$ cat src/rtl/seg7_scan_driver_if.sv
// Display-data bus between the top-level data selector and the 7-segment scan driver.
// The master drives the data and mode; the slave (the driver) returns the segment and anode signals.
interface seg7_scan_driver_if;
   logic        display_mode;
   logic [63:0] i_data;
   logic [7:0]  o_seg;
   logic [7:0]  o_sel;
   logic        o_frame_done;

   modport master (
      output display_mode,
      output i_data,
      input  o_seg,
      input  o_sel,
      input  o_frame_done
   );

   modport slave (
      input  display_mode,
      input  i_data,
      output o_seg,
      output o_sel,
      output o_frame_done
   );
endinterface

$ cat src/rtl/seg7_scan_driver.sv
// Time-multiplexed driver for an 8-digit common-anode 7-segment display, latching the data bus once per frame.
// Optional leading-zero blanking in hex mode is enabled by defining SEG7_LEADING_ZERO_BLANK_EN.
module seg7_scan_driver #(
   parameter int SCAN_DIV = 50000
) (
   input logic                clk,
   input logic                reset,
   seg7_scan_driver_if.slave  bus
);

   localparam int PW = (SCAN_DIV > 1) ? $clog2(SCAN_DIV) : 1;
   localparam logic [PW-1:0] PRESC_LAST = PW'(SCAN_DIV - 1);

   typedef enum logic {
      BLANK,
      SCAN
   } state_t;

   state_t        state_q, state_d;
   logic [PW-1:0] presc_q, presc_d;
   logic [2:0]    idx_q, idx_d;
   logic [63:0]   shadow_q, shadow_d;
   logic          modeShadow_q, modeShadow_d;
   logic [7:0]    seg_q, seg_d;
   logic [7:0]    sel_q, sel_d;
   logic          frameDone_q, frameDone_d;
   logic          tick;
   logic          load;
   logic [7:0]    rawByte;
   logic [3:0]    nibble;
`ifdef SEG7_LEADING_ZERO_BLANK_EN
   logic [2:0]    msd_q, msd_d;
`endif

   function automatic logic [7:0] hexToSeg(input logic [3:0] n);
      logic [7:0] s;
      case (n)
         4'h0: s = 8'hC0;
         4'h1: s = 8'hF9;
         4'h2: s = 8'hA4;
         4'h3: s = 8'hB0;
         4'h4: s = 8'h99;
         4'h5: s = 8'h92;
         4'h6: s = 8'h82;
         4'h7: s = 8'hF8;
         4'h8: s = 8'h80;
         4'h9: s = 8'h90;
         4'hA: s = 8'h88;
         4'hB: s = 8'h83;
         4'hC: s = 8'hC6;
         4'hD: s = 8'hA1;
         4'hE: s = 8'h86;
         default: s = 8'h8E;
      endcase
      return s;
   endfunction

`ifdef SEG7_LEADING_ZERO_BLANK_EN
   function automatic logic [2:0] highestNibble(input logic [31:0] data);
      logic [2:0] msd;
      msd = 3'd0;
      for (int k = 0; k < 8; k++) begin
         if (data[4*k +: 4] != 4'h0) msd = 3'(k);
      end
      return msd;
   endfunction
`endif

   assign tick = (presc_q == PRESC_LAST);

   // Next-state logic: the shadow copy is refreshed only at frame start, and the decode
   // looks at the freshly loaded value so digit 0 of a new frame already shows new data.
   always_comb begin
      state_d      = state_q;
      presc_d      = tick ? '0 : presc_q + PW'(1);
      idx_d        = idx_q;
      shadow_d     = shadow_q;
      modeShadow_d = modeShadow_q;
      seg_d        = seg_q;
      sel_d        = sel_q;
      frameDone_d  = 1'b0;
      load         = 1'b0;
      rawByte      = 8'hFF;
      nibble       = 4'h0;
`ifdef SEG7_LEADING_ZERO_BLANK_EN
      msd_d        = msd_q;
`endif

      case (state_q)
         BLANK: begin
            if (tick) begin
               load    = 1'b1;
               idx_d   = 3'd0;
               state_d = SCAN;
            end
         end
         SCAN: begin
            if (tick) begin
               idx_d = idx_q + 3'd1;
               load  = (idx_q == 3'd7);
            end
         end
         default: state_d = BLANK;
      endcase

      if (load) begin
         shadow_d     = bus.i_data;
         modeShadow_d = bus.display_mode;
         frameDone_d  = 1'b1;
`ifdef SEG7_LEADING_ZERO_BLANK_EN
         msd_d        = highestNibble(bus.i_data[31:0]);
`endif
      end

      rawByte = shadow_d[{idx_d, 3'b000} +: 8];
      nibble  = shadow_d[{1'b0, idx_d, 2'b00} +: 4];

      if (tick) begin
         sel_d = ~(8'b1 << idx_d);
         if (modeShadow_d) begin
            seg_d = rawByte;
         end else begin
            seg_d = hexToSeg(nibble);
`ifdef SEG7_LEADING_ZERO_BLANK_EN
            if (idx_d > msd_d) seg_d = 8'hFF;
`endif
         end
      end
   end

   // All state, including the registered display outputs, goes dark asynchronously on reset.
   always_ff @(posedge clk or posedge reset) begin
      if (reset) begin
         state_q      <= BLANK;
         presc_q      <= '0;
         idx_q        <= 3'd0;
         shadow_q     <= 64'd0;
         modeShadow_q <= 1'b0;
         seg_q        <= 8'hFF;
         sel_q        <= 8'hFF;
         frameDone_q  <= 1'b0;
`ifdef SEG7_LEADING_ZERO_BLANK_EN
         msd_q        <= 3'd0;
`endif
      end else begin
         state_q      <= state_d;
         presc_q      <= presc_d;
         idx_q        <= idx_d;
         shadow_q     <= shadow_d;
         modeShadow_q <= modeShadow_d;
         seg_q        <= seg_d;
         sel_q        <= sel_d;
         frameDone_q  <= frameDone_d;
`ifdef SEG7_LEADING_ZERO_BLANK_EN
         msd_q        <= msd_d;
`endif
      end
   end

   assign bus.o_seg        = seg_q;
   assign bus.o_sel        = sel_q;
   assign bus.o_frame_done = frameDone_q;

endmodule

$ cat src/flat_wrapper.sv
// flat-port wrapper written by rule: the top's interface ports become plain ports
module seg7_scan_driver_flat 
#(
   parameter int SCAN_DIV = 50000
)
  (clk, reset, bus_display_mode, bus_i_data, bus_o_seg, bus_o_sel, bus_o_frame_done);
  seg7_scan_driver_if bus_i ();
  input logic clk;
  input logic reset;
  input wire logic [$bits(bus_i.display_mode)-1:0] bus_display_mode;
  input wire logic [$bits(bus_i.i_data)-1:0] bus_i_data;
  output wire logic [$bits(bus_i.o_seg)-1:0] bus_o_seg;
  output wire logic [$bits(bus_i.o_sel)-1:0] bus_o_sel;
  output wire logic [$bits(bus_i.o_frame_done)-1:0] bus_o_frame_done;
  assign bus_i.display_mode = bus_display_mode;
  assign bus_i.i_data = bus_i_data;
  assign bus_o_seg = bus_i.o_seg;
  assign bus_o_sel = bus_i.o_sel;
  assign bus_o_frame_done = bus_i.o_frame_done;
  seg7_scan_driver #(.SCAN_DIV(SCAN_DIV)) u_core (.clk(clk), .reset(reset), .bus(bus_i));
endmodule
$ cat config.mk
export PLATFORM = asap7
export DESIGN_NAME = seg7_scan_driver_flat
export DESIGN_NICKNAME = d
export VERILOG_FILES = /design/src/rtl/seg7_scan_driver_if.sv /design/src/rtl/seg7_scan_driver.sv /design/src/flat_wrapper.sv
export SDC_FILE = /design/constraint.sdc
export NUM_CORES = 1
export LEC_CHECK = 0
export ABC_AREA = 0
export BUFFER_PORTS_ARGS = -buffer_cell BUFx2_ASAP7_75t_R
export CAP_MARGIN = 30
export CORE_MARGIN = 1
export CORE_UTILIZATION = 50
export CORNER = TC
export DETAILED_ROUTE_END_ITERATION = 6
export PLACE_DENSITY = 0.75
export SYNTH_ARGS = -nofsm -noshare
export SYNTH_HDL_FRONTEND = slang
export SYNTH_SLANG_ARGS = --single-unit
$ cat constraint.sdc
# times in ps, capacitances in fF
create_clock -name clk -period 505 [get_ports clk]
set_clock_uncertainty 20 [all_clocks]
set_input_delay 50.5 -clock clk [delete_from_list [all_inputs] [get_ports clk]]
set_output_delay 50.5 -clock clk [all_outputs]
set_load 5 [all_outputs]
$ cat asap7_excerpts/config.mk
# Excerpt of asap7/config.mk
# A value set with ?= is a default, which the design's own settings replace.
export DONT_USE_CELLS          = *x1p*_ASAP7* *xp*_ASAP7*
export DONT_USE_CELLS          += SDF* ICG*
export IO_PLACER_H             ?= M4
export IO_PLACER_V             ?= M5
export PLACE_DENSITY ?= 0.60
export MIN_ROUTING_LAYER       ?= M2
export MIN_CLK_ROUTING_LAYER   ?= M4
export MAX_ROUTING_LAYER       ?= M7
$ cat asap7_excerpts/tech.lef
# Excerpt of asap7/lef/asap7_tech_1x_201209.lef
LAYER M2
  TYPE ROUTING ;
  DIRECTION HORIZONTAL ;
  WIDTH 0.018 ;
  PITCH 0.045 0.036 ;
END M2
LAYER M3
  TYPE ROUTING ;
  DIRECTION VERTICAL ;
  PITCH 0.036 ;
  WIDTH 0.018 ;
END M3
LAYER M4
  TYPE ROUTING ;
  DIRECTION HORIZONTAL ;
  PITCH 0.048 ;
  WIDTH 0.024 ;
END M4
LAYER M5
  TYPE ROUTING ;
  DIRECTION VERTICAL ;
  PITCH 0.048 ;
  WIDTH 0.024 ;
END M5
LAYER M6
  TYPE ROUTING ;
  DIRECTION HORIZONTAL ;
  PITCH 0.064 ;
  WIDTH 0.032 ;
END M6
LAYER M7
  TYPE ROUTING ;
  DIRECTION VERTICAL ;
  PITCH 0.064 ;
  WIDTH 0.032 ;
  TYPE ROUTING ;
  DIRECTION VERTICAL ;
END M7
# Excerpt of asap7/lef/asap7sc7p5t_28_R_1x_220121a.lef
SITE asap7sc7p5t
  CLASS CORE ;
  SIZE 0.054 BY 0.270 ;
END asap7sc7p5t
$ cat asap7_excerpts/setRC.tcl
# Excerpt of asap7/setRC.tcl
# kohm/um and fF/um, for estimates until the routed wires are extracted.
set_layer_rc -layer M2 -resistance 4.62311E-02 -capacitance 1.84542E-01
set_layer_rc -layer M3 -resistance 3.63251E-02 -capacitance 1.53955E-01
set_layer_rc -layer M4 -resistance 2.03083E-02 -capacitance 1.89434E-01
set_layer_rc -layer M5 -resistance 1.93005E-02 -capacitance 1.71593E-01
set_layer_rc -layer M6 -resistance 1.18619E-02 -capacitance 1.76146E-01
set_layer_rc -layer M7 -resistance 1.25311E-02 -capacitance 1.47030E-01
set_wire_rc -signal -resistance 3.23151E-02 -capacitance 1.73323E-01
set_wire_rc -clock -resistance 5.13971E-02 -capacitance 1.44549E-01
$ cat asap7_excerpts/cells.lib
/* Excerpt of the cell library that the flow read, with its values unchanged. Cells: for some kinds
   of gate, the type with the most total area after synthesis of the first run. Some cells of the
   worst setup path after layout of the first run are included. Some of that path's arcs have their
   delay table, with only the index points near the path's slews and loads. Of an arc's conditions,
   only those that set its delay on the path are kept. Further tables are examples, with their first
   few index points only. All files have the units and conditions of the first. Other cells,
   attributes and tables are omitted. */
/* asap7/lib/NLDM/asap7sc7p5t_AO_RVT_TT_nldm_211120.lib.gz */
library (asap7sc7p5t_AO_RVT_TT_nldm_211120) {
  delay_model : table_lookup;
  capacitive_load_unit (1,ff);
  leakage_power_unit : "1pW";
  time_unit : "1ps";
  voltage_unit : "1V";
  nom_temperature : 25;
  nom_voltage : 0.7;
  operating_conditions (PVT_0P7V_25C) {
    process : 1;
    temperature : 25;
    voltage : 0.7;
  }
  lu_table_template (delay_template_7x7_x1) {
    variable_1 : input_net_transition;
    variable_2 : total_output_net_capacitance;
  }
  cell (AO21x1_ASAP7_75t_R) {
    area : 0.08748;
    leakage_power () {
      value : 121.333;
    }
    pin (Y) {
      direction : output;
      function : "(A1 * A2) + (B)";
      timing () {
        related_pin : "A2";
        timing_sense : positive_unate;
        timing_type : combinational;
        cell_fall (delay_template_7x7_x1) {
          index_1 ("10, 20, 40, 80");
          index_2 ("0.72, 1.44, 2.88, 5.76");
          values ( \
            "20.3209, 23.341, 28.467, 38.1198", \
            "23.3386, 26.3504, 31.5679, 41.2373", \
            "28.2761, 31.4172, 36.8163, 46.514", \
            "35.1346, 38.3814, 43.853, 53.7463" \
          );
        }
      }
    }
    pin (A1) {
      direction : input;
      capacitance : 0.556025;
    }
    pin (A2) {
      direction : input;
      capacitance : 0.57002;
    }
    pin (B) {
      direction : input;
      capacitance : 0.570737;
    }
  }
  cell (AO221x1_ASAP7_75t_R) {
    area : 0.1458;
    pin (Y) {
      direction : output;
      function : "(A1 * A2) + (B1 * B2) + (C)";
      timing () {
        related_pin : "B1";
        timing_sense : positive_unate;
        timing_type : combinational;
        when : "(A1 * !A2 * B2 * !C)";
        cell_rise (delay_template_7x7_x1) {
          index_1 ("5, 10, 20");
          index_2 ("0.72, 1.44");
          values ( \
            "23.0494, 26.8016", \
            "24.4789, 28.224", \
            "27.6661, 31.3968" \
          );
        }
      }
    }
    pin (A1) {
      direction : input;
      capacitance : 0.47191;
    }
    pin (A2) {
      direction : input;
      capacitance : 0.437606;
    }
    pin (B1) {
      direction : input;
      capacitance : 0.517836;
    }
    pin (B2) {
      direction : input;
      capacitance : 0.484954;
    }
    pin (C) {
      direction : input;
      capacitance : 0.481658;
    }
  }
}
/* asap7/lib/NLDM/asap7sc7p5t_INVBUF_RVT_TT_nldm_220122.lib.gz */
library (asap7sc7p5t_INVBUF_RVT_TT_nldm_211120) {
  lu_table_template (delay_template_7x7_x1) {
    variable_1 : input_net_transition;
    variable_2 : total_output_net_capacitance;
  }
  cell (BUFx3_ASAP7_75t_R) {
    area : 0.08748;
    pin (Y) {
      direction : output;
      function : "A";
      timing () {
        related_pin : "A";
        timing_sense : positive_unate;
        timing_type : combinational;
        cell_fall (delay_template_7x7_x1) {
          index_1 ("20, 40, 80");
          index_2 ("5.76, 11.52");
          values ( \
            "27.9728, 34.4761", \
            "34.4179, 41.1153", \
            "43.3931, 50.3196" \
          );
        }
      }
    }
    pin (A) {
      direction : input;
      capacitance : 0.62959;
    }
  }
  cell (INVx1_ASAP7_75t_R) {
    area : 0.04374;
    leakage_power () {
      value : 51.1588;
    }
    pin (Y) {
      direction : output;
      function : "!A";
    }
    pin (A) {
      direction : input;
      capacitance : 0.619928;
    }
  }
}
/* asap7/lib/NLDM/asap7sc7p5t_OA_RVT_TT_nldm_211120.lib.gz */
library (asap7sc7p5t_OA_RVT_TT_nldm_211120) {
  lu_table_template (delay_template_7x7_x1) {
    variable_1 : input_net_transition;
    variable_2 : total_output_net_capacitance;
  }
  cell (OA211x2_ASAP7_75t_R) {
    area : 0.11664;
    pin (Y) {
      direction : output;
      function : "(A1 * B * C) + (A2 * B * C)";
      timing () {
        related_pin : "C";
        timing_sense : positive_unate;
        timing_type : combinational;
        when : "(A1 * !A2 * B)";
        cell_rise (delay_template_7x7_x1) {
          index_1 ("10, 20");
          index_2 ("1.44, 2.88, 5.76");
          values ( \
            "28.2983, 32.4518, 39.37", \
            "30.1584, 34.3029, 41.2192" \
          );
        }
      }
    }
    pin (A1) {
      direction : input;
      capacitance : 0.488092;
    }
    pin (A2) {
      direction : input;
      capacitance : 0.516908;
    }
    pin (B) {
      direction : input;
      capacitance : 0.393812;
    }
    pin (C) {
      direction : input;
      capacitance : 0.404454;
    }
  }
  cell (OA21x2_ASAP7_75t_R) {
    area : 0.10206;
    leakage_power () {
      value : 177.822;
    }
    pin (Y) {
      direction : output;
      function : "(A1 * B) + (A2 * B)";
    }
    pin (A1) {
      direction : input;
      capacitance : 0.554684;
    }
    pin (A2) {
      direction : input;
      capacitance : 0.584891;
    }
    pin (B) {
      direction : input;
      capacitance : 0.572654;
    }
  }
}
/* asap7/lib/NLDM/asap7sc7p5t_SEQ_RVT_TT_nldm_220123.lib */
library (asap7sc7p5t_SEQ_RVT_TT_nldm_220123) {
  lu_table_template (delay_template_7x7) {
    variable_1 : input_net_transition;
    variable_2 : total_output_net_capacitance;
  }
  power_lut_template (passive_power_template_7x1) {
    variable_1 : input_transition_time;
  }
  cell (DFFASRHQNx1_ASAP7_75t_R) {
    area : 0.37908;
    leakage_power () {
      value : 288.555;
    }
    pin (QN) {
      direction : output;
      function : "IQN";
      timing () {
        related_pin : "CLK";
        timing_sense : non_unate;
        timing_type : rising_edge;
        cell_fall (delay_template_7x7) {
          index_1 ("20, 40");
          index_2 ("1.44, 2.88");
          values ( \
            "63.2169, 72.3062", \
            "68.8819, 77.9739" \
          );
        }
      }
    }
    pin (CLK) {
      direction : input;
      capacitance : 0.462899;
      internal_power () {
        when : "(!D * !RESETN * !SETN * !QN)";
        rise_power (passive_power_template_7x1) {
          index_1 ("5, 10");
          values ( \
            "0.267014, 0.264108" \
          );
        }
      }
    }
    pin (D) {
      direction : input;
      capacitance : 0.561679;
    }
    pin (RESETN) {
      direction : input;
      capacitance : 0.73979;
    }
    pin (SETN) {
      direction : input;
      capacitance : 1.07945;
    }
    ff (IQN,IQNN) {
      clear : "!SETN";
      clocked_on : "CLK";
      next_state : "!D";
      preset : "!RESETN";
    }
  }
}
/* asap7/lib/NLDM/asap7sc7p5t_SIMPLE_RVT_TT_nldm_211120.lib.gz */
library (asap7sc7p5t_SIMPLE_RVT_TT_nldm_211120) {
  lu_table_template (delay_template_7x7_x1) {
    variable_1 : input_net_transition;
    variable_2 : total_output_net_capacitance;
  }
  cell (MAJx2_ASAP7_75t_R) {
    area : 0.13122;
    pin (Y) {
      direction : output;
      function : "(A * B) + (A * C) + (B * C)";
      timing () {
        related_pin : "B";
        timing_sense : positive_unate;
        timing_type : combinational;
        when : "(!A * C)";
        cell_rise (delay_template_7x7_x1) {
          index_1 ("20, 40");
          index_2 ("1.44, 2.88");
          values ( \
            "28.9745, 32.7022", \
            "34.8552, 38.5022" \
          );
        }
      }
    }
    pin (A) {
      direction : input;
      capacitance : 0.597618;
    }
    pin (B) {
      direction : input;
      capacitance : 1.12771;
    }
    pin (C) {
      direction : input;
      capacitance : 0.95901;
    }
  }
  cell (NOR2x1_ASAP7_75t_R) {
    area : 0.08748;
    leakage_power () {
      value : 82.0628;
    }
    pin (Y) {
      direction : output;
      function : "(!A * !B)";
    }
    pin (A) {
      direction : input;
      capacitance : 1.00136;
    }
    pin (B) {
      direction : input;
      capacitance : 1.01718;
    }
  }
  cell (OR5x1_ASAP7_75t_R) {
    area : 0.11664;
    pin (Y) {
      direction : output;
      function : "(A) + (B) + (C) + (D) + (E)";
      timing () {
        related_pin : "E";
        timing_sense : positive_unate;
        timing_type : combinational;
        cell_fall (delay_template_7x7_x1) {
          index_1 ("20, 40");
          index_2 ("1.44, 2.88");
          values ( \
            "52.9409, 60.2208", \
            "56.1852, 63.4548" \
          );
        }
      }
    }
    pin (A) {
      direction : input;
      capacitance : 0.516661;
    }
    pin (B) {
      direction : input;
      capacitance : 0.469667;
    }
    pin (C) {
      direction : input;
      capacitance : 0.468006;
    }
    pin (D) {
      direction : input;
      capacitance : 0.468636;
    }
    pin (E) {
      direction : input;
      capacitance : 0.505944;
    }
  }
}
======== Word level (Yosys, flattened, before mapping) ========
Memories as Yosys holds them, arrays and structs flattened.
Index checks and enable logic that the tools add are counted.
operators by class
  add/subtract/negate cells ............... 2
  equality and inequality tests ........... 2
  shifts and indexed selects .............. 3
  muxes and demuxes ....................... 12
  bitwise gates (word level) .............. 2
operators by type and width
  operator                                                           count
  64-bit 2-to-1 mux                                                  1
  64-bit by 6-bit variable part select with 4-bit output             1
  64-bit by 7-bit variable part select with 8-bit output             1
  16-bit by 1-bit adder with 16-bit output, second input constant    1
  16-bit == test, second input constant                              1
  16-bit 2-to-1 mux                                                  1
  8-bit 2-to-1 mux                                                   1
  8-bit inverter                                                     1
  1-bit by 3-bit left shift with 8-bit output, first input constant  1
  3-bit 2-to-1 mux                                                   2
  3-bit one-hot mux with 2 select lines                              1
  1-bit 2-to-1 mux                                                   5
  3-bit by 1-bit adder with 3-bit output, second input constant      1
  3-bit == test, second input constant                               1
  1-bit one-hot mux with 2 select lines                              1
  1-bit inverter                                                     1
storage, ports and cells
  register bits ........................... 102
  memory bits (read-only) ................. 112
  logic and storage cells ................. 30
  memories ................................ 1
memory list
  memory           words  bits a word  read ports  clocked after Yosys merged registers in  wr ports  RTL line                text
  (no name shown)  16     7            1           0                                        0         seg7_scan_driver.sv:37  case (n)

======== Longest topological paths before layout ========
Gate-level depths: netlist of the first run.
An unclocked memory read counts as a cell.
  depth after elaboration ................. 7
  mapped depth ............................ 15
  mapped depth without buffers ............ 11

======== Worst setup path before layout of the first run ========
OpenSTA, ideal clock, no wires.
  path kind ............................... register to register
  start ................................... reg u_core.presc_q[0]
  end ..................................... reg u_core.seg_q[5] (netlist: u_core.bus.o_seg[5])
  data arrival time ....................... 489.5 ps
  slack ................................... -25.0 ps
  stages on the path, launching flop included .. 13
  clock period less this slack ............ 530.0 ps
  path through ............................ DFFASRHQNx1 > OR4x1 > OR5x1 > OR3x1 > BUFx6f > OA22x2 > BUFx6f > OR3x1 > AO21x1 > AOI22x1 > MAJx2 > AO221x1 > OA211x2
on the way
  longest elaborated chain between the ends .. 7
  elaborated cells on any way between the ends .. 13
  those cells by class .................... 1 x eq/ne; 2 x shift; 9 x mux; 1 x memory
RTL lines
  element                                                 RTL line                                        text
  start, declared                                         seg7_scan_driver.sv:20                          logic [PW-1:0] presc_q, presc_d;
  start signal, assigned                                  seg7_scan_driver.sv:147                         presc_q <= presc_d;
  16-bit == test *                                        seg7_scan_driver.sv:69                          assign tick = (presc_q == PRESC_LAST);
  1-bit 2-to-1 mux (on tied branches)                     seg7_scan_driver.sv:98, seg7_scan_driver.sv:91
  1-bit one-hot mux with 2 select lines                   seg7_scan_driver.sv:89                          case (state_q)
  64-bit 2-to-1 mux                                       seg7_scan_driver.sv:106                         if (load) begin
  64-bit by 6-bit variable part select with 4-bit output  seg7_scan_driver.sv:116                         nibble = shadow_d[{1'b0, idx_d, 2'b00} +: 4];
  memory read 16 x 7 bit                                  n/a
  8-bit 2-to-1 mux                                        seg7_scan_driver.sv:120                         if (modeShadow_d) begin
  end signal, assigned                                    seg7_scan_driver.sv:151                         seg_q <= seg_d;
  end, declared                                           seg7_scan_driver.sv:24                          logic [7:0] seg_q, seg_d;
Every way passes the cells marked *; elsewhere a longest branch is shown, timed or not.
A chain may end at the register's enable or synchronous reset.

======== Worst setup path in the final report of the first run ========
  start ................................... reg u_core.presc_q[3]
  end ..................................... reg u_core.seg_q[5] (netlist: u_core.bus.o_seg[5])
Same word-level chain as after synthesis.

======== Cells and area after synthesis of the first run, for the excerpt's cell types ========
cells by type
  library cell      count  area (µm²)
  DFFASRHQNx1       102    38.666
  AO21x1            77     6.736
  NOR2x1            55     4.811
  OA21x2            30     3.062
  INVx1             52     2.274
  OA211x2           19     2.216
  OR5x1             9      1.050
  AO221x1           6      0.875
  BUFx3             10     0.875
  MAJx2             1      0.131
  other types (30)  238    24.290
  total             599    84.987

======== Cell delays on the worst setup path of the routed design of the first run ========
With extracted wires. A load is pins plus wire; the timer also models wire resistance, so a delay can differ from the table's value at that load.
launch
  path kind ............................... register to register
  clock arrival at the launching flip-flop .. 67.3 ps
arc by arc
  library cell  pins       transitions   wire delay to the input (ps)  slew at the input (ps)  load (fF)  cell delay (ps)
  DFFASRHQNx1   CLK to QN  rise to fall  0.0                           29.8                    1.65       67.3
  OR4x1         D to Y     fall to fall  0.1                           29.5                    1.90       47.3
  OR5x1         E to Y     fall to fall  0.2                           22.9                    2.16       56.9
  OR4x1         C to Y     fall to fall  0.3                           27.3                    4.10       55.5
  BUFx3         A to Y     fall to fall  0.3                           39.2                    9.83       38.0
  AO21x1        A2 to Y    fall to fall  1.7                           29.5                    1.87       30.3
  AO211x2       A2 to Y    fall to fall  0.1                           18.0                    1.16       26.3
  AOI22x1       A1 to Y    fall to rise  0.1                           9.6                     2.43       20.0
  OA21x2        B to Y     rise to rise  0.3                           30.8                    5.82       37.1
  MAJx2         B to Y     rise to rise  0.7                           32.2                    0.79       30.9
  AO221x1       B1 to Y    rise to rise  0.1                           10.2                    0.59       23.9
  OA211x2       C to Y     rise to rise  0.1                           12.8                    0.67       26.6
at the end point
  data arrival time ....................... 531.2 ps
  data required time ...................... 535.4 ps
  slack ................................... 4.2 ps

==> results.cfg, run 1 <==
[worst_setup_path]
rr_endpoint = u_core.bus.o_seg[5]$_DFFE_PP1P_
required_ps = 535
ff2ff_path_depth = 11
cp_max_fo = 9
crit_type = reg -> reg
startpoint_type = flip-flop
r2r-start = u_core.presc_q[3]$_DFF_PP0_
end_kind = flip-flop
reg2reg_slack_ps = 4
startpoint = u_core.presc_q[3]$_DFF_PP0_
worstPathArrival_ps = 531
endpoint = u_core.bus.o_seg[5]$_DFFE_PP1P_

[synth]
synth_warnings = 1
syn_area_per_cell_um2 = 0.142
synthCells = 599
synthFlopType = DFFASRHQNx1
ys_types = 40
ys_ff_latch = 102
seq_area_frac_synth_pct = 45.5
synth_area_um2 = 85.0
async_flop_share_pct = 100

[sta]
setup_ws_ps = 4.18
grt_setup_unrepaired = true
max_slew_margin_pct = 39.7
finalCritPeriodShare_pct = 99.2
holdWs_ps = 1.59
period_needed_ps = 501
drv_slew = 0
tightest_slew_ps = 193
max_freq_ghz = 2.00
hold_viol_final = 0
setup_viol = 0

[detailed_routing]
antenna_left = 0
drt-pass1-iter-count = 4
drc_errors = 0
wire_per_inst_um = 2.12
drt-total-wl_mm = 2.14
drtIter0Drc = 280
num_vias = 7175
viasPerCell = 7.13

[pwr]
p_leak_nw = 98.4
ir_drop_uv = 1250
power.density_nw_per_um2 = 2710

[job]
drv_cap = 0

[global_routing]
grt_overflow_total = 0
grt_pass1_wl_mm = 3.32
grt_max_degree = 53
grt_pass1_vias = 6590
grt_use_total_pct = 11.4

[clock_network]
cts.sinks = 102
htreeDepth = 3
cts_buffers = 9
path_clk_slew_ps = 31
cts_root_buf = BUFx4
cts_tree = built
cts_max_path_buffers = 2
clk_latency_ps = 68

[finish]
layout.cells.non_filler = 1007
final_common_cell = BUFx2
drive_gt1_share_pct = 41.7
nNetsFinal = 975
antennaDiodeCount = 0
fin_util_pct = 66.6
final_cell_mix = 181 x BUFx2, 102 x DFFASRHQNx1, 102 x TIEHIx1
final_cell_area_um2 = 109
area_growth_pct = 28.8

[placed_design]
pre_cts_slack_ps = 3.88
placedInstanceArea_um2 = 99.3
dp.cells = 881
place.gp.congestion = 0.578
hpwlAfterDp_mm = 1.53
portBuffers = 83

[floorplan]
fp.dieArea_um2 = 226
num_rows = 47
core_area_um2 = 164
fp.dieH_um = 15.0
ios = 84
start_util_pct = 51.7
die-width_um = 15.0

[run_status]
status = completed

[min_path]
min_from = bus_i_data[1]
holdCritPathClass = in -> reg
## worst min-delay path by stage
stage                                            to  slack (ps)  depth (start not counted)
floorplan               u_core.presc_q[0]$_DFF_PP0_          36                          0
finish                 u_core.shadow_q[1]$_DFF_PP0_           2                          3
global route           u_core.shadow_q[7]$_DFF_PP0_        -0.3                          3
global placement    u_core.bus.o_sel[4]$_DFFE_PP1P_          39                          1
detailed placement  u_core.bus.o_sel[4]$_DFFE_PP1P_          41                          1
CTS                   u_core.shadow_q[20]$_DFF_PP0_         0.5                          3
## final cells by class
| class | count | area [um2] |
|---|---|---|
| fill | 835 | 55.0 |
| timing repair inverter | 1 | 0.0583 |
| multi-input combinational | 405 | 41.1 |
| clock inverter | 5 | 0.510 |
| tie | 102 | 4.46 |
| timing repair buffer | 233 | 18.3 |
| tap | 94 | 2.74 |
| sequential | 102 | 38.7 |
| inverter | 54 | 2.48 |
| clock buffer | 11 | 1.17 |
## metrics by stage
step	TNS, ps	total power, W
final	0	0.000296
after detailed placement	0	0.000158
after floorplan	-58.6	0.000147
after global routing	-6.47	0.000307
after global placement	0	0.000158
after CTS	0	0.000297
## registers in the layout, summed over array words and instances, names as in the netlist
register	cells
u_core.presc_q	16
u_core.bus.o_frame_done	1
u_core.shadow_q	64
u_core.bus.o_seg	8
u_core.idx_q	3
u_core.modeShadow_q	1
u_core.bus.o_sel	8
u_core.state_q	1
## critical path, cell delays in order, from the launching register on
cell	delay, ps
DFFASRHQNx1	67
OR4x1	47
OR5x1	57
OR4x1	55
BUFx3	38
AO21x1	30
AO211x2	26
AOI22x1	20
OA21x2	37
MAJx2	31
AO221x1	24
OA211x2	27
## metal layers
layer  wire, um  track usage [%]  part of all wire, %  up-vias
M1            -                -                    -     2613
M2          708             26.0                   33     3899
M3         1080             23.5                   51      582
M4          253             2.23                   12       81
M5           91             4.27                  4.3        0
M6            0                0                    0        0
M7            0                0                    0        -
## what timing repair did
action	4_1_cts	5_1_grt
endpoints found under the hold margin	72	4
setup endpoints to repair	1	5
gates cloned	1	3
hold buffers	92	4
setup buffers	1	9
pin swaps	2	14
resized for setup	0	8
## cell families (layout without fill, tap and decap cells)
group / count (synthesis) / after routing / synth area share [%]
simple gates: 214 / 214 / 23.1
compound gates: 176 / 178 / 22.4
flops: 102 / 102 / 45.5
buf+inv: 93 / 304 / 6.54
xor+xnor: 12 / 12 / 2.26
fa+ha+maj: 1 / 1 / 0.154
other cells: 1 / 102 / 0.0515
## Yosys cell counts (all sizes together) (4+ instances only)
cell type / instances / area (um2)
AND4: 10 / 1.02
AO32: 10 / 1.17
DFFASRHQN: 102 / 38.7
OA211: 19 / 2.22
BUF: 39 / 3.13
AND2: 25 / 2.19
OA21: 30 / 3.06
OR2: 23 / 2.01
OR4: 15 / 1.55
AOI21: 4 / 0.467
OAI21: 9 / 1.05
AO221: 6 / 0.875
XNOR2: 11 / 1.76
NAND2: 24 / 2.10
AOI22: 4 / 0.583
INV: 54 / 2.42
AO21: 79 / 6.94
OR3: 25 / 2.19
NOR2: 55 / 4.81
OA22: 5 / 0.729
OR5: 9 / 1.05
AND3: 23 / 2.01
## power by group
group | internal [W] | switching [W]
clock | 0.0000469 | 0.0000836
combinational | 0.0000170 | 0.0000167
sequential | 0.000132 | 0.0000000555
total | 0.000196 | 0.000100
Note: power is estimated with default switching activity, not from simulation.
==> inputs of run 2 (changes only) <==
- PLACE_DENSITY: 0.75 -> 0.86
- SLEW_MARGIN: unset -> 20
==> run 2 against run 1 <==
Effect of this change:
- hold slack worse by 0.43 ps
- critical path depth is 1 higher
- total power is 1.1% higher
- count of clock-buffer cells in the layout stayed put
- sequential power hardly changed
- largest cell class unchanged
- maximum frequency is 1.6% higher
- cell area is 0.19% lower
- core utilization is 0.12 points lower
==> results.cfg, run 2 (same netlist as run 1, synthesis figures left out) <==
[run_status]
status = completed

[clock_network]
cts_max_path_buffers = 2
clk_latency_ps = 69
cts.sinks = 102
cts_root_buf = BUFx4
cts_buffers = 9
htreeDepth = 3
cts_tree = built
path_clk_slew_ps = 32

[worst_setup_path]
crit_type = reg -> reg
end_kind = flip-flop
rr_endpoint = u_core.bus.o_seg[0]$_DFFE_PP1P_
reg2reg_slack_ps = 12
r2r-start = u_core.presc_q[1]$_DFF_PP0_
ff2ff_path_depth = 12
required_ps = 537
cp_max_fo = 10
worstPathArrival_ps = 525
startpoint_type = flip-flop

[floorplan]
core_area_um2 = 164
die-width_um = 15.0
fp.dieH_um = 15.0
fp.dieArea_um2 = 226
num_rows = 47
start_util_pct = 51.7
ios = 84

[pwr]
p_sw_share_pct = 34.0
comb_power_share_pct = 12.0
ir_drop_uv = 1290
power.density_nw_per_um2 = 2740
clkPwrFrac_pct = 43.9
p_leak_nw = 97.0
power.total_w = 0.000300
p_sw_w = 0.000102
power_frac_seq_pct = 44.1
p_int_w = 0.000198

[sta]
max_freq_ghz = 2.03
setup_viol = 0
tightest_slew_ps = 80.1
fin_setup_tns_ps = 0
drv_slew = 0
period_needed_ps = 493
finalCritPeriodShare_pct = 97.6
hold_viol_final = 0
setup_ws_ps = 12.1
max_slew_margin_pct = 75.0

[finish]
multi_input_area_um2 = 40.8
largest_register = u_core.shadow_q
layout.cells.non_filler = 1000
final_common_cell = BUFx2
fillers = 779
final_cell_mix = 182 x BUFx2, 102 x DFFASRHQNx1, 102 x TIEHIx1
largest_reg_flops = 64
reg.largest.list = u_core.shadow_q (64), u_core.presc_q (16)
seq_area_um2 = 38.7
area_growth_pct = 28.6
drive_gt1_share_pct = 41.4
fin_util_pct = 66.5
nNetsFinal = 968
antennaDiodeCount = 0

[min_path]
whs_endpoint = u_core.shadow_q[10]$_DFF_PP0_
min_from = bus_i_data[10]
holdCritPathClass = in -> reg
hold_depth = 3

[global_routing]
grt.busiest_layer = M2
grt_pass1_wl_mm = 3.21
grt_use_total_pct = 11.1
grt.m3_usage_pct = 23.7
grt.m2_usage_pct = 24.5
grt_overflow_total = 0
grtUsagem4_pct = 2.59
grt_max_degree = 38
grt_pass1_vias = 6354

[detailed_routing]
drc_errors = 0
wire_per_inst_um = 2.05
viasPerCell = 7.06
num_vias = 7062
antenna_left = 0
routedLengthm2_um = 608
m4_length_um = 283
drt-total-wl_mm = 2.05
drtIter0Drc = 220
routed-wl-m3_mm = 1.08
drt-pass1-iter-count = 4

[job]
drv_cap = 0

[placed_design]
place.gp.congestion = 0.603
hpwlAfterDp_mm = 1.47
pre_cts_slack_ps = 6.42
portBuffers = 83
dp.cells = 881
[run 2: cell types whose count changed in the layout (fill, tap and decap cells not counted), moves of 2 or more]
cell     previous run  this run
BUFx3              43        38
BUFx6f              9         5
AOI22x1             6         4
BUFx16f             0         2
INVx2               4         2
[run 2: per-stage QoR]
| step | area (um2) | hold slack, ps |
|---|---|---|
| floorplan | 89.5 | 35.6 |
| global placement | 99.0 | 38.1 |
| detailed placement | 99.7 | 38.5 |
| CTS | 108 | 0.0245 |
| global route | 109 | 0.234 |
| finish | 109 | 1.16 |
[run 2: how the worst max path moves through the flow]
stage / to / from / cells after the start / slack (ps)
after detailed placement: u_core.bus.o_seg[5]$_DFFE_PP1P_ / u_core.presc_q[3]$_DFF_PP0_ / 11 / 6
after global routing: u_core.bus.o_seg[5]$_DFFE_PP1P_ / u_core.presc_q[1]$_DFF_PP0_ / 10 / -0.5
final: u_core.bus.o_seg[0]$_DFFE_PP1P_ / u_core.presc_q[1]$_DFF_PP0_ / 12 / 12
after global placement: u_core.bus.o_seg[5]$_DFFE_PP1P_ / u_core.presc_q[0]$_DFF_PP0_ / 11 / 12
after floorplan: u_core.bus.o_seg[5]$_DFFE_PP1P_ / u_core.presc_q[0]$_DFF_PP0_ / 12 / -16
after CTS: u_core.bus.o_seg[5]$_DFFE_PP1P_ / u_core.presc_q[1]$_DFF_PP0_ / 11 / 0.07
[run 2: area by class of cell]
class,instances,share of cell area [%]
Tie cell,102,4.08
Tap cell,94,2.51
Inverter,54,2.25
Sequential cell,102,35.4
Clock buffer,11,1.07
Multi-Input combinational cell,403,37.3
Timing Repair Buffer,229,16.8
Clock inverter,5,0.654
[run 2: critical path, stage by stage, from the launching register on]
cell         delay (ps)
DFFASRHQNx1          66
OR4x1                46
OR5x1                48
OR3x1                36
OA22x2               40
INVx2                26
AND2x2               36
AOI221x1             25
AOI22x1              26
BUFx3                28
AND4x1               33
AO211x2              23
AO21x2               19
[run 2: power groups by stage]
stage / combinational (W) / clock, W / sequential (W)
global route: 0.0000379 / 0.000138 / 0.000132
global placement: 0.0000206 / 0 / 0.000137
floorplan: 0.00000994 / 0 / 0.000137
finish: 0.0000359 / 0.000132 / 0.000132
CTS: 0.0000342 / 0.000132 / 0.000132
detailed placement: 0.0000222 / 0 / 0.000137
[run 2: metal layers]
layer / vias to the layer above / share of wire [%]
M6: 0 / 0
M4: 72 / 14
M7: - / 0
M1: 2593 / -
M3: 638 / 53
M2: 3759 / 30
M5: 0 / 3.6
[run 2: timing repair]
action                                 CTS  global route
setup endpoints to repair                1             7
gates resized for setup                  0             5
cloned                                   0             0
endpoints found under the hold margin  147             5
setup buffers                            0             5
hold buffers                            93             5
pin swaps                                1             3
==> inputs of run 3 (changes only) <==
- ABC_AREA: 0 -> 1
- PLACE_DENSITY: 0.86 -> 0.85
==> run 3 against run 2 <==
Effect of this change:
- cell area increased by 12%
- wire length increased by 4.2%
- synthesized cell count rose by 23%
- final cell count grew 14%
- die area increased by 16%
- total power up 10%
- clock power up 12%
- largest cell class unchanged
==> results.cfg, run 3 <==
[finish]
largest_reg_flops = 64
antennaDiodeCount = 0
final_cell_mix = 185 x BUFx2, 105 x NOR2x1, 102 x DFFASRHQNx1, 102 x TIEHIx1, 78 x NAND2x1
layout.cells.non_filler = 1137
drive_gt1_share_pct = 31.3
area_growth_pct = 21.9
final_common_cell = BUFx2
fin_util_pct = 61.8
reg.largest.list = u_core.shadow_q (64), u_core.presc_q (16)
largest_register = u_core.shadow_q
final_cell_area_um2 = 122
fillers = 973
nNetsFinal = 1095

[detailed_routing]
viasPerCell = 6.63
drt-total-wl_mm = 2.14
drtIter0Drc = 175
drc_errors = 0
wire_per_inst_um = 1.88
num_vias = 7534
antenna_left = 0
drt-pass1-iter-count = 3

[sta]
hold_viol_final = 0
grt_setup_unrepaired = false
max_freq_ghz = 2.08
max_slew_margin_pct = 63.0
period_needed_ps = 481
tightest_slew_ps = 118
finalCritPeriodShare_pct = 95.3
fin_setup_tns_ps = 0
setup_viol = 0
drv_slew = 0

[worst_setup_path]
startpoint_type = flip-flop
path_delay_family = simple AND/OR/NAND/NOR gates
crit_type = reg -> reg
required_ps = 534
max_stage_delay_ps = 76
crit_buf_inv = 2
path_cells = NOR2x2 -> NAND2x2 -> NOR2x1 -> NAND2x2 -> BUFx3 -> NOR2x1 -> NAND2x1 -> AND3x1 -> OAI21x1 -> AOI21x1 -> NOR2x2 -> INVx4 -> AOI21x1 -> OAI21x1 -> NAND2x1 -> AOI21x1
slowest_stage = DFFASRHQNx1
end_kind = flip-flop
cpMostUsedCell = AOI21x1
cp_max_fo = 10
worstPathArrival_ps = 510

[synth]
yosys.area.top_type_share_pct = 38.5
synth_warnings = 1
synth_commonest_cells = 105 x NOR2x1, 102 x DFFASRHQNx1, 78 x NAND2x1, 76 x INVx1, 75 x OAI21x1
synth_area_um2 = 100
seq_area_frac_synth_pct = 38.5
ys_ff_latch = 102
async_flop_share_pct = 100
synthFlopType = DFFASRHQNx1
syn_area_per_cell_um2 = 0.136
synth_most_common_cell = NOR2x1
yosys.area.top_type = DFFASRHQNx1
synthCells = 735
ys_types = 37
synthTopCellsByArea = DFFASRHQNx1 39%, NOR2x1 9.2%, OAI21x1 8.7%, NAND2x1 6.8%, AOI21x1 5.3%

[placed_design]
portBuffers = 83
dp.cells = 1020
placedInstanceArea_um2 = 113
hpwlAfterDp_mm = 1.59
place.gp.congestion = 0.602

[clock_network]
cts_max_path_buffers = 2
post_cts_resized = 0
cts.sinks = 102
path_clk_slew_ps = 28
cts_root_buf = BUFx4
cts_tree = built
clk_latency_ps = 69
cts_buffers = 9
htreeDepth = 3

[floorplan]
fp.dieArea_um2 = 261
core_area_um2 = 198
ios = 84
start_util_pct = 50.7
num_rows = 52
fp.dieH_um = 16.2
die-width_um = 16.2

[pwr]
power.density_nw_per_um2 = 2700
ir_drop_uv = 1970
p_leak_nw = 107

[global_routing]
grt_overflow_total = 0
grt_use_total_pct = 10.2
grt_max_degree = 47
grt_pass1_wl_mm = 3.45
grt_pass1_vias = 7090

[run_status]
status = completed

[job]
drv_cap = 0

[min_path]
holdCritPathClass = in -> reg
-- run 3: cell count changes after synthesis, moves of 19 or more --
cell,previous run,this run
OAI21x1,9,75
BUFx2,27,7
AOI21x1,4,46
OR2x2,23,0
OR3x1,25,3
NOR2x1,55,105
INVx1,52,76
NAND2x1,24,78
AO21x1,77,58
-- run 3: routing by layer --
metal / vias to the layer above / GRT usage, % / wire length [um]
M7: - / 0 / 0
M5: 0 / 2.67 / 74
M3: 503 / 21.5 / 1110
M4: 73 / 2.41 / 230
M2: 4097 / 22.9 / 725
M1: 2861 / - / -
M6: 0 / 0 / 0
-- run 3: where the power goes --
group	internal [W]	switching, W
logic	0.0000192	0.0000193
registers	0.000143	0.000000200
clock network	0.0000684	0.0000792
-- run 3: layout make-up --
class / instances / area (um2) / area share, %
Clock buffer: 15 / 1.85 / 1.51
Clock inverter: 1 / 0.0875 / 0.0715
Inverter: 91 / 4.37 / 3.58
Multi-Input combinational cell: 505 / 52.6 / 43.0
Sequential cell: 102 / 38.7 / 31.6
Tap cell: 104 / 3.03 / 2.48
Tie cell: 102 / 4.46 / 3.65
Timing Repair Buffer: 217 / 17.2 / 14.1
-- run 3: final timing paths --
path | startpoint | to | slack [ps] | cells after the start
max | u_core.presc_q[0]$_DFF_PP0_ | u_core.bus.o_seg[6]$_DFFE_PP1P_ | 24 | 16
min | bus_i_data[33] | u_core.shadow_q[33]$_DFF_PP0_ | 2 | 3
min in group asynchronous | reset | u_core.presc_q[2]$_DFF_PP0_ | 14 | 5
max reg2reg | u_core.presc_q[0]$_DFF_PP0_ | u_core.bus.o_seg[6]$_DFFE_PP1P_ | 24 | 16
max in group asynchronous | reset | u_core.shadow_q[37]$_DFF_PP0_ | 340 | 7
min reg2reg | u_core.bus.o_sel[2]$_DFFE_PP1P_ | u_core.bus.o_sel[2]$_DFFE_PP1P_ | 38 | 1
-- run 3: per-stage QoR --
| stage | setup slack (ps) | hold WS [ps] | power, W |
|---|---|---|---|
| after floorplan | 19.7 | 34.9 | 0.000160 |
| after global placement | 30.9 | 36.1 | 0.000172 |
| after CTS | 23.3 | 0.127 | 0.000329 |
| after detailed placement | 26.1 | 36.6 | 0.000174 |
| after global routing | 3.31 | 0.0105 | 0.000338 |
| final | 23.7 | 1.78 | 0.000330 |
-- run 3: kinds of logic after synthesis --
kind of cell | after synthesis | share of synthesized area (%)
and+or+nand+nor | 279 | 27.0
DFF | 102 | 38.5
AOI/OAI and AO/OA | 217 | 24.0
buffers and inverters | 127 | 9.00
xor gates and xnor gates | 9 | 1.44
other | 1 | 0.0436
-- run 3: tightest hold or removal path, stage by stage --
cell and delay, ps:
BUFx2 15, BUFx2 18, AO21x1 23
-- run 3: timing repair --
item / CTS / global route
endpoints found under the setup margin: 0 / 1
setup buffers: 0 / 1
hold buffers: 94 / 6
hold endpoints to repair: 93 / 6
